## src/rtl/sr_input_pkg.sv

```systemverilog
// sr_input_pkg
// Shared definitions for the push-button conditioning logic that feeds
// sr_latch: the per-channel debounce FSM state encoding and the default
// debounce parameters.
//   LOW       - debounced level is 0 and the synchronised input agrees
//   WAIT_HIGH - input went high, counting stable cycles before accepting
//   HIGH      - debounced level is 1 and the synchronised input agrees
//   WAIT_LOW  - input went low, counting stable cycles before accepting
package sr_input_pkg;

  typedef enum logic [1:0] {
    LOW       = 2'd0,
    WAIT_HIGH = 2'd1,
    HIGH      = 2'd2,
    WAIT_LOW  = 2'd3
  } db_state_e;

  localparam int DEFAULT_DEBOUNCE_CYCLES = 50000;
  localparam int DEFAULT_CNT_W           = 16;

endpackage

```

## src/rtl/debounce_ch.sv

```systemverilog
// debounce_ch
// One button channel: 2-flop synchroniser, a debounce FSM with a stable-level
// register and a cycle counter. A level change is accepted only after the
// synchronised input has differed from the stable level for DEBOUNCE_CYCLES
// consecutive edges; any return to the old level restarts the count.
// Ports:
//   clk, rst_n - clock and asynchronous active-low reset
//   raw_in     - raw button input, asynchronous to clk
//   level      - debounced level (registered)
//   rise, fall - combinational, high during the cycle whose closing edge
//                flips level up / down, so a consumer registering on that
//                same edge lines up with the level change
module debounce_ch
  import sr_input_pkg::*;
#(
  parameter int DEBOUNCE_CYCLES = DEFAULT_DEBOUNCE_CYCLES,
  parameter int CNT_W           = DEFAULT_CNT_W
) (
  input  logic clk,
  input  logic rst_n,
  input  logic raw_in,
  output logic level,
  output logic rise,
  output logic fall
);

  localparam logic [CNT_W-1:0] CNT_LAST = CNT_W'(DEBOUNCE_CYCLES - 1);
  localparam logic [CNT_W-1:0] CNT_ONE  = CNT_W'(1);

  logic            sync1_q, sync1_d;
  logic            sync2_q, sync2_d;
  logic            stable_q, stable_d;
  logic [CNT_W-1:0] cnt_q, cnt_d;
  db_state_e       state_q, state_d;

  always_ff @(posedge clk or negedge rst_n) begin
    if (!rst_n) begin
      sync1_q  <= 1'b0;
      sync2_q  <= 1'b0;
      stable_q <= 1'b0;
      cnt_q    <= '0;
      state_q  <= LOW;
    end else begin
      sync1_q  <= sync1_d;
      sync2_q  <= sync2_d;
      stable_q <= stable_d;
      cnt_q    <= cnt_d;
      state_q  <= state_d;
    end
  end

  // Counter is zero outside the WAIT states, so it defaults to 0 and is only
  // loaded where a count is in progress.
  always_comb begin
    sync1_d  = raw_in;
    sync2_d  = sync1_q;
    stable_d = stable_q;
    cnt_d    = '0;
    state_d  = state_q;
    rise     = 1'b0;
    fall     = 1'b0;
    case (state_q)
      LOW: begin
        if (sync2_q != stable_q) begin
          state_d = WAIT_HIGH;
          cnt_d   = CNT_ONE;
        end
      end
      HIGH: begin
        if (sync2_q != stable_q) begin
          state_d = WAIT_LOW;
          cnt_d   = CNT_ONE;
        end
      end
      WAIT_HIGH: begin
        if (sync2_q == stable_q) begin
          state_d = LOW;
        end else if (cnt_q == CNT_LAST) begin
          stable_d = 1'b1;
          state_d  = HIGH;
          rise     = 1'b1;
        end else begin
          cnt_d = cnt_q + CNT_ONE;
        end
      end
      WAIT_LOW: begin
        if (sync2_q == stable_q) begin
          state_d = HIGH;
        end else if (cnt_q == CNT_LAST) begin
          stable_d = 1'b0;
          state_d  = LOW;
          fall     = 1'b1;
        end else begin
          cnt_d = cnt_q + CNT_ONE;
        end
      end
      default: begin
        state_d = LOW;
      end
    endcase
  end

  assign level = stable_q;

endmodule

```

## src/rtl/sr_button_conditioner.sv

```systemverilog
// sr_button_conditioner
// Turns the raw set and reset push buttons into clean one-cycle S/R pulses
// for sr_latch. Each button is debounced by a debounce_ch instance; a pulse
// is issued only on a debounced press, and only when the other button's
// debounced level is low after the same edge, so S and R are never high
// together. Suppressed presses raise conflict for one cycle.
// Ports:
//   clk, rst_n             - clock and asynchronous active-low reset
//   set_btn, reset_btn     - raw buttons, active high, asynchronous
//   S, R                   - one-cycle set / reset pulses to sr_latch
//   set_level, reset_level - debounced button levels
//   conflict               - one-cycle flag for a suppressed press
module sr_button_conditioner
  import sr_input_pkg::*;
#(
  parameter int DEBOUNCE_CYCLES = DEFAULT_DEBOUNCE_CYCLES,
  parameter int CNT_W           = DEFAULT_CNT_W
) (
  input  logic clk,
  input  logic rst_n,
  input  logic set_btn,
  input  logic reset_btn,
  output logic S,
  output logic R,
  output logic set_level,
  output logic reset_level,
  output logic conflict
);

  logic set_rise, set_fall;
  logic reset_rise, reset_fall;
  logic set_level_next, reset_level_next;
  logic s_q, s_d;
  logic r_q, r_d;
  logic conflict_q, conflict_d;

  debounce_ch #(
    .DEBOUNCE_CYCLES(DEBOUNCE_CYCLES),
    .CNT_W          (CNT_W)
  ) u_set_ch (
    .clk   (clk),
    .rst_n (rst_n),
    .raw_in(set_btn),
    .level (set_level),
    .rise  (set_rise),
    .fall  (set_fall)
  );

  debounce_ch #(
    .DEBOUNCE_CYCLES(DEBOUNCE_CYCLES),
    .CNT_W          (CNT_W)
  ) u_reset_ch (
    .clk   (clk),
    .rst_n (rst_n),
    .raw_in(reset_btn),
    .level (reset_level),
    .rise  (reset_rise),
    .fall  (reset_fall)
  );

  // Arbitration looks at each channel's level as it will be after this edge,
  // so a simultaneous rise on the other channel blocks the pulse while a
  // simultaneous fall on the other channel lets it through.
  always_comb begin
    set_level_next   = set_level ^ (set_rise | set_fall);
    reset_level_next = reset_level ^ (reset_rise | reset_fall);
    s_d        = set_rise & ~reset_level_next;
    r_d        = reset_rise & ~set_level_next;
    conflict_d = (set_rise & reset_level_next) | (reset_rise & set_level_next);
  end

  always_ff @(posedge clk or negedge rst_n) begin
    if (!rst_n) begin
      s_q        <= 1'b0;
      r_q        <= 1'b0;
      conflict_q <= 1'b0;
    end else begin
      s_q        <= s_d;
      r_q        <= r_d;
      conflict_q <= conflict_d;
    end
  end

  assign S        = s_q;
  assign R        = r_q;
  assign conflict = conflict_q;

endmodule

```

## config.mk

```make
export PLATFORM = ihp-sg13g2
export DESIGN_NAME = sr_button_conditioner
export DESIGN_NICKNAME = d
export VERILOG_FILES = /design/src/rtl/sr_input_pkg.sv /design/src/rtl/debounce_ch.sv /design/src/rtl/sr_button_conditioner.sv
export SDC_FILE = /design/constraint.sdc
export NUM_CORES = 1
export LEC_CHECK = 0
export BUFFER_PORTS_ARGS = -buffer_cell sg13g2_buf_2
export CORE_AREA = 20 20 109 112
export DETAILED_ROUTE_END_ITERATION = 7
export DIE_AREA = 0 0 129 132
export GPL_ROUTABILITY_DRIVEN = 0
export PLACE_DENSITY = 0.68
export SLEW_MARGIN = 20
export SYNTH_ARGS = -nofsm -noshare
export SYNTH_HDL_FRONTEND = slang
export SYNTH_SLANG_ARGS = --single-unit
```

## constraint.sdc

```tcl
create_clock -name clk -period 1.1 [get_ports clk]
set_input_delay 0.275 -clock clk [delete_from_list [all_inputs] [get_ports clk]]
set_output_delay 0.275 -clock clk [all_outputs]
set_load 0.1 [all_outputs]
```

==> impl_metrics.xml, run 1 <==
<?xml version="1.0" encoding="UTF-8"?>
<metrics>
  <group name="route">
    <metric name="via_count" unit="">1456</metric>
    <metric name="route.detailed.drc" unit="">0</metric>
    <metric name="detailedRoute.firstIterationViolations" unit="">75</metric>
    <metric name="drt-pass1-iter-count" unit="">4</metric>
    <metric name="routed_via_density" unit="">5.45</metric>
    <metric name="route.final.wire_length" unit="mm">5.21</metric>
    <metric name="routed_wire_length_per_instance" unit="um">19.5</metric>
    <metric name="ant_nets" unit="">0</metric>
  </group>
  <group name="floorplanning">
    <metric name="placement_rows" unit="">23</metric>
    <metric name="initial_utilization" unit="">0.479</metric>
    <metric name="num_tap_cells" unit="">0</metric>
    <metric name="die_area" unit="um2">17000</metric>
    <metric name="die_height" unit="um">132</metric>
    <metric name="core" unit="um2">7720</metric>
    <metric name="floorplan.die.width" unit="um">129</metric>
    <metric name="top_level_port_count" unit="">9</metric>
  </group>
  <group name="finish">
    <metric name="layout.cells.non_filler" unit="">267</metric>
    <metric name="fill_count" unit="">410</metric>
    <metric name="layout-drive-gt1-share" unit="">0.184</metric>
    <metric name="multi_input_comb_area" unit="um2">1520</metric>
    <metric name="area.sequential" unit="um2">2220</metric>
    <metric name="area_growth_syn_to_fin" unit="%">19.8</metric>
    <metric name="postLayoutCoreUtil" unit="">0.574</metric>
    <metric name="final_cell_area" unit="um2">4430</metric>
    <metric name="antenna-diode-count" unit="">0</metric>
    <metric name="finish.net_count" unit="">266</metric>
  </group>
  <group name="clock_tree">
    <metric name="clkTransAtPathRegs" unit="ns">0.05</metric>
    <metric name="clock_latency_at_the_later_pin_of_the_worst_skew_pair" unit="ns">0.22</metric>
    <metric name="postCtsHoldBufs" unit="">0</metric>
    <metric name="tritoncts" unit="">built</metric>
    <metric name="cts-htree-levels" unit="">3</metric>
    <metric name="num_cts_buffers" unit="">9</metric>
    <metric name="cts-root-to-sink-buffers" unit="">2</metric>
    <metric name="ctsRootBufferMaster" unit="">buf_4</metric>
    <metric name="cts_num_sinks" unit="">45</metric>
  </group>
  <group name="critical_path">
    <metric name="worst_path_max_delay_cell" unit="">dfrbpq_1</metric>
    <metric name="crit_family" unit="">simple AND/OR/NAND/NOR gates</metric>
    <metric name="cell_count_along_the_critical_path" unit="">7</metric>
    <metric name="timing.setup.critical_path_class" unit="">register to register</metric>
    <metric name="path_buf_inv" unit="">2</metric>
    <metric name="timing.critical_path.fanout_max" unit="">3</metric>
    <metric name="cp-start-kind" unit="">register</metric>
    <metric name="r2r_setup_slack" unit="ns">-0.003</metric>
    <metric name="cp.arrival" unit="ns">1.22</metric>
    <metric name="critical_path_cell_sequence" unit="">nand4_1, buf_2, nor4_2, buf_1, and3_1, xnor2_1, nor2_1</metric>
    <metric name="setup.worst_path.end_class" unit="">register</metric>
    <metric name="cp_data_required_time" unit="ns">1.21</metric>
    <metric name="worst_r2r_startpoint" unit="">u_reset_ch.cnt_q[2]$_DFF_PN0_</metric>
    <metric name="crit_path_max_incr_delay" unit="ns">0.19</metric>
    <metric name="worst_r2r_path_depth" unit="">7</metric>
    <metric name="reg2reg_to" unit="">u_reset_ch.cnt_q[14]$_DFF_PN0_</metric>
  </group>
  <group name="min_path">
    <metric name="hold_path_class" unit="">input port to register</metric>
    <metric name="worst_hold_path.endpoint" unit="">u_reset_ch.sync1_q$_DFF_PN0_</metric>
    <metric name="hp-start" unit="">reset_btn</metric>
    <metric name="hold_path_depth" unit="">1</metric>
  </group>
  <group name="placed_design">
    <metric name="port-buffer-count" unit="">8</metric>
    <metric name="hpwl" unit="mm">3.88</metric>
    <metric name="dpl-instance-area" unit="um2">4130</metric>
    <metric name="numPlacedInstances" unit="">244</metric>
  </group>
  <group name="timing">
    <metric name="timing.slew.headroom" unit="">0.914</metric>
    <metric name="rsz_0062_raised_after_global_routing" unit="">true</metric>
    <metric name="setup_total_negative_slack" unit="ns">-0.00350</metric>
    <metric name="final_period_minus_worst_setup_slack" unit="ns">1.10</metric>
    <metric name="final_min_period_over_clock_period" unit="">1.00</metric>
    <metric name="timing.final.max_slew_violations" unit="">0</metric>
    <metric name="clock-skew-final" unit="ns">0.00626</metric>
    <metric name="final_hold_viol_count" unit="">0</metric>
    <metric name="report.final.setup_viol" unit="">1</metric>
    <metric name="drv_fanout" unit="">0</metric>
    <metric name="finalWorstSetupSlack" unit="ns">-0.00350</metric>
    <metric name="max_clock_freq" unit="MHz">906</metric>
    <metric name="worst_slew_pin_slew" unit="ns">0.216</metric>
  </group>
  <group name="power">
    <metric name="total_power" unit="mW">3.01</metric>
    <metric name="ir_drop" unit="V">0.00717</metric>
    <metric name="p_per_area" unit="nW/um2">680</metric>
    <metric name="leakagePower" unit="nW">225</metric>
  </group>
  <group name="synthesis">
    <metric name="synth_xor_xnor_area_share" unit="">0.137</metric>
    <metric name="postSynthCellCount" unit="">194</metric>
    <metric name="synth_compound_area_frac" unit="">0.0191</metric>
    <metric name="synth-simple-area-share" unit="">0.236</metric>
    <metric name="syn-num-nets" unit="">198</metric>
    <metric name="synthTopCellsByArea" unit="">dfrbpq_1 (60%), xor2_1 (7.5%), nor2_1 (7.1%)</metric>
    <metric name="synth.most_common_cell" unit="">dfrbpq_1</metric>
    <metric name="yosys-mux-area-fraction" unit="">0</metric>
    <metric name="netlist_area" unit="um2">3700</metric>
    <metric name="yosysTopAreaCell" unit="">dfrbpq_1</metric>
    <metric name="post_synth_most_frequent_cells" unit="">dfrbpq_1 (45), nor2_1 (36), xor2_1 (19)</metric>
    <metric name="synth_warn" unit="">1</metric>
    <metric name="synth_comb_area_leader" unit="">simple AND/OR/NAND/NOR gates</metric>
    <metric name="dominantRegCellSynth" unit="">dfrbpq_1</metric>
    <metric name="synth-seq-cells" unit="">45</metric>
    <metric name="avg_cell_area_syn" unit="um2">19.1</metric>
    <metric name="yosysUniqueCellTypes" unit="">24</metric>
    <metric name="ys_seq_area_frac" unit="">0.596</metric>
    <metric name="synth_largest_type_area_fraction" unit="">0.596</metric>
  </group>
  <group name="run_status">
    <metric name="violations" unit="">setup timing</metric>
    <metric name="result_of_the_run" unit="">finished, violations left</metric>
  </group>
  <group name="global_routing">
    <metric name="initial_antenna_violation_count" unit="">0</metric>
    <metric name="grt-ovfl-total" unit="">0</metric>
    <metric name="busiest_layer" unit="">Metal2</metric>
    <metric name="grt_first_pass_wirelength" unit="mm">8.87</metric>
    <metric name="globalRouteTotalUtil" unit="">0.0460</metric>
    <metric name="grt_max_degree" unit="">9</metric>
    <metric name="grtUsagemetal2" unit="">0.107</metric>
    <metric name="grt_pass1_vias" unit="">1542</metric>
    <metric name="groute.layer.metal3.usage" unit="">0.0794</metric>
    <metric name="global_route.usage.metal4" unit="">0</metric>
  </group>
  <group name="flow_run">
    <metric name="max_cap_viol_count" unit="">0</metric>
  </group>
</metrics>
[metrics by stage]
stage	hold slack [ns]	worst slack, ns
2_1_floorplan	0.184	-0.0968
3_3_place_gp	0.186	0.00737
3_5_place_dp	0.187	-0.00944
4_1_cts	0.120	0.00324
5_1_grt	0.108	-0.0731
6_report	0.134	-0.00350
[repair_timing]
action / CTS / global route
resized for setup: 1 / 18
cloned: 0 / 0
setup endpoints to repair: 5 / 22
setup buffers: 0 / 7
pin swaps: 2 / 12
[cell families after synthesis]
logic type,Yosys count
flops,45
xor+xnor,35
buf+inv,7
simple gates,100
compound gates,7
[area by class of cell]
type,instances,share of cell area
clock buffer,13,0.0361
multi-input combinational,142,0.344
timing repair buffer,59,0.109
inverter,5,0.00615
sequential,45,0.501
clock inverter,3,0.00369
[worst max path at each step]
stage	end	from	slack, ns
2_1_floorplan	R$_DFF_PN0_	u_set_ch.cnt_q[0]$_DFF_PN0_	-0.1
3_3_place_gp	u_reset_ch.cnt_q[15]$_DFF_PN0_	u_reset_ch.cnt_q[2]$_DFF_PN0_	0.007
3_5_place_dp	u_reset_ch.cnt_q[15]$_DFF_PN0_	u_reset_ch.cnt_q[0]$_DFF_PN0_	-0.009
4_1_cts	R$_DFF_PN0_	u_set_ch.cnt_q[5]$_DFF_PN0_	0.003
5_1_grt	R$_DFF_PN0_	u_set_ch.cnt_q[2]$_DFF_PN0_	-0.07
6_report	u_reset_ch.cnt_q[14]$_DFF_PN0_	u_reset_ch.cnt_q[2]$_DFF_PN0_	-0.003
[layout by cell type, fill, tap and decap left out]
cell and n:
nand4_1 10, dfrbpq_2 7, buf_8 1, o21ai_1 2, or3_1 1, nor2_2 1, nor2b_1 1, inv_1 8
buf_1 43, nand2b_1 6, nor3_2 5, nand3_1 4, nand2b_2 1, nor4_1 2, or4_1 2, nor2_1 35
nor2b_2 1, buf_4 10, xnor2_1 16, and2_1 3, a221oi_1 1, nand2_2 3, or2_1 3, nor3_1 2
nand2_1 15, buf_2 18, and4_1 2, dfrbpq_1 38, xor2_1 19, nor4_2 2, a22oi_1 1, a21oi_1 3
and3_1 1
[state kept, by name (all words and copies together), names as in the netlist, 2 cells and up]
signal and flops:
u_reset_ch.cnt_q 16, u_reset_ch.state_q 2, u_set_ch.cnt_q 16, u_set_ch.state_q 2
[power by group]
part,internal (mW),total (mW),switching (mW)
registers,2.22,2.23,0.00668
logic,0.0284,0.0766,0.0481
clock network,0.350,0.707,0.358
[routing by layer]
layer	up-vias	wire length (um)
Metal1	827	-
Metal2	619	2850
Metal3	10	2320
Metal4	0	36
Metal5	-	0
Note: power is estimated with default switching activity, not from simulation.
==> inputs of run 2 (changes only) <==
TNS_END_PERCENT = 10   (was not set)
==> impl_metrics.xml, run 2 (synthesis results as in run 1) <==
<?xml version="1.0" encoding="UTF-8"?>
<metrics>
  <group name="run_status">
    <metric name="result_of_the_run" unit="">finished, violations left</metric>
    <metric name="violations" unit="">setup timing</metric>
  </group>
  <group name="floorplanning">
    <metric name="core" unit="um2">7720</metric>
    <metric name="die_height" unit="um">132</metric>
    <metric name="num_tap_cells" unit="">0</metric>
    <metric name="placement_rows" unit="">23</metric>
    <metric name="floorplan.die.width" unit="um">129</metric>
    <metric name="initial_utilization" unit="">0.479</metric>
    <metric name="top_level_port_count" unit="">9</metric>
    <metric name="die_area" unit="um2">17000</metric>
  </group>
  <group name="critical_path">
    <metric name="timing.critical_path.fanout_max" unit="">2</metric>
    <metric name="timing.setup.critical_path_class" unit="">register to register</metric>
    <metric name="critical_path_cell_sequence" unit="">or2_1, or4_1, nor3_2, buf_1, nand2b_1, a221oi_1</metric>
    <metric name="cp_data_required_time" unit="ns">1.18</metric>
    <metric name="setup.worst_path.end_class" unit="">register</metric>
    <metric name="cp-start-kind" unit="">register</metric>
    <metric name="worst_path_max_delay_cell" unit="">or4_1</metric>
    <metric name="cp.arrival" unit="ns">1.18</metric>
    <metric name="r2r_setup_slack" unit="ns">-0.003</metric>
    <metric name="crit_path_max_incr_delay" unit="ns">0.25</metric>
  </group>
  <group name="finish">
    <metric name="finish.net_count" unit="">264</metric>
    <metric name="antenna-diode-count" unit="">0</metric>
    <metric name="area.sequential" unit="um2">2210</metric>
    <metric name="final_common_cell" unit="">buf_1</metric>
    <metric name="layout.cells.most_common_list" unit="">buf_1 (43), dfrbpq_1 (41), nor2_1 (34), xor2_1 (19), buf_2 (17)</metric>
    <metric name="multi_input_comb_area" unit="um2">1550</metric>
    <metric name="fill_count" unit="">410</metric>
    <metric name="area_growth_syn_to_fin" unit="%">19.0</metric>
    <metric name="final_cell_area" unit="um2">4400</metric>
    <metric name="layout-drive-gt1-share" unit="">0.170</metric>
    <metric name="biggestRegsByFlops" unit="">u_reset_ch.cnt_q x16, u_set_ch.cnt_q x16</metric>
  </group>
  <group name="clock_tree">
    <metric name="clkTransAtPathRegs" unit="ns">0.05</metric>
    <metric name="tritoncts" unit="">built</metric>
    <metric name="clock_latency_at_the_later_pin_of_the_worst_skew_pair" unit="ns">0.22</metric>
    <metric name="num_cts_buffers" unit="">9</metric>
    <metric name="ctsRootBufferMaster" unit="">buf_4</metric>
    <metric name="cts_num_sinks" unit="">45</metric>
    <metric name="cts-htree-levels" unit="">3</metric>
    <metric name="cts-root-to-sink-buffers" unit="">2</metric>
  </group>
  <group name="global_routing">
    <metric name="grt_first_pass_wirelength" unit="mm">8.63</metric>
    <metric name="initial_antenna_violation_count" unit="">0</metric>
    <metric name="grt_pass1_vias" unit="">1549</metric>
    <metric name="grt_max_degree" unit="">9</metric>
    <metric name="busiest_layer" unit="">Metal2</metric>
    <metric name="globalRouteTotalUtil" unit="">0.0451</metric>
    <metric name="grtUsagemetal2" unit="">0.106</metric>
    <metric name="global_route.usage.metal4" unit="">0</metric>
    <metric name="groute.layer.metal3.usage" unit="">0.0768</metric>
    <metric name="grt-ovfl-total" unit="">0</metric>
  </group>
  <group name="route">
    <metric name="detailedRoute.firstIterationViolations" unit="">89</metric>
    <metric name="routed_via_density" unit="">5.48</metric>
    <metric name="metal3_wire_len" unit="mm">2.44</metric>
    <metric name="ant_nets" unit="">0</metric>
    <metric name="routed-wl-metal4" unit="um">57</metric>
    <metric name="route.final.wire_length" unit="mm">5.23</metric>
    <metric name="via_count" unit="">1447</metric>
    <metric name="routedLengthmetal2" unit="mm">2.74</metric>
    <metric name="route.detailed.drc" unit="">0</metric>
    <metric name="drt-pass1-iter-count" unit="">4</metric>
    <metric name="routed_wire_length_per_instance" unit="um">19.8</metric>
  </group>
  <group name="timing">
    <metric name="drv_fanout" unit="">0</metric>
    <metric name="clock-skew-final" unit="ns">0.00573</metric>
    <metric name="timing.slew.headroom" unit="">0.911</metric>
    <metric name="worst_slew_pin_slew" unit="ns">0.224</metric>
    <metric name="timing.final.max_slew_violations" unit="">0</metric>
    <metric name="max_clock_freq" unit="MHz">906</metric>
    <metric name="final_period_minus_worst_setup_slack" unit="ns">1.10</metric>
    <metric name="report.final.setup_viol" unit="">1</metric>
    <metric name="rsz_0062_raised_after_global_routing" unit="">true</metric>
    <metric name="final_hold_viol_count" unit="">0</metric>
    <metric name="hold_slack" unit="ns">0.139</metric>
    <metric name="final_min_period_over_clock_period" unit="">1.00</metric>
    <metric name="finalWorstSetupSlack" unit="ns">-0.00329</metric>
  </group>
  <group name="placed_design">
    <metric name="dpl-instance-area" unit="um2">4120</metric>
    <metric name="hpwl" unit="mm">3.90</metric>
    <metric name="port-buffer-count" unit="">8</metric>
  </group>
  <group name="min_path">
    <metric name="hold_path_class" unit="">input port to register</metric>
  </group>
  <group name="power">
    <metric name="p_per_area" unit="nW/um2">681</metric>
    <metric name="ir_drop" unit="V">0.00722</metric>
    <metric name="leakagePower" unit="nW">228</metric>
  </group>
  <group name="flow_run">
    <metric name="max_cap_viol_count" unit="">0</metric>
  </group>
</metrics>
-- run 2: timing repair --
action,in CTS,in global routing
gates resized for setup,3,14
hold buffers,0,0
endpoints found under the hold margin,0,0
setup buffers,0,1
pin swaps,3,8
endpoints found under the setup margin,7,27
-- run 2: metrics by stage --
stage | cells | util | power (mW) | setup TNS (ns) | worst slack (ns)
floorplan | 194 | - | 2.28 | -0.337 | -0.0971
global placement | 248 | 0.534 | 2.32 | -0.144 | -0.0510
detailed placement | 248 | 0.534 | 2.32 | -0.112 | -0.0380
CTS | 263 | 0.559 | 3.01 | -0.0510 | -0.0168
global route | 264 | 0.570 | 3.08 | -0.895 | -0.121
finish | 264 | 0.570 | 2.99 | -0.00329 | -0.00329
-- run 2: cell type report --
type	instances	share of cell area
clock inverters	3	0.00371
multi-input cells	142	0.351
inverters	5	0.00619
clock buffers	12	0.0347
repair buffers	57	0.101
flip-flops and latches	45	0.503
-- run 2: critical path, delay by kind of cell (launching register included) --
family | cells | cell delay, ns
compound gates | 1 | 0.11
buf+inv | 1 | 0.10
flops | 1 | 0.18
simple gates | 4 | 0.57
-- run 2: per-layer routing --
layer,share of wire,vias up
Metal4,0.011,0
Metal5,0,-
Metal3,0.47,9
Metal2,0.52,617
Metal1,-,821
-- run 2: worst paths after layout --
kind                       cells after the start                             end                         start
max in group asynchronous                      2  u_reset_ch.cnt_q[11]$_DFF_PN0_                         rst_n
min                                            1      u_set_ch.sync1_q$_DFF_PN0_                       set_btn
min in group asynchronous                      1   u_reset_ch.cnt_q[1]$_DFF_PN0_                         rst_n
max                                            6                     S$_DFF_PN0_  u_set_ch.cnt_q[12]$_DFF_PN0_
max reg2reg                                    6                     S$_DFF_PN0_  u_set_ch.cnt_q[12]$_DFF_PN0_
min reg2reg                                    0    u_reset_ch.sync2_q$_DFF_PN0_  u_reset_ch.sync1_q$_DFF_PN0_
-- run 2: power by group --
group | internal (mW) | switching [mW]
Clock | 0.339 | 0.357
Sequential | 2.22 | 0.00640
Combinational | 0.0240 | 0.0479
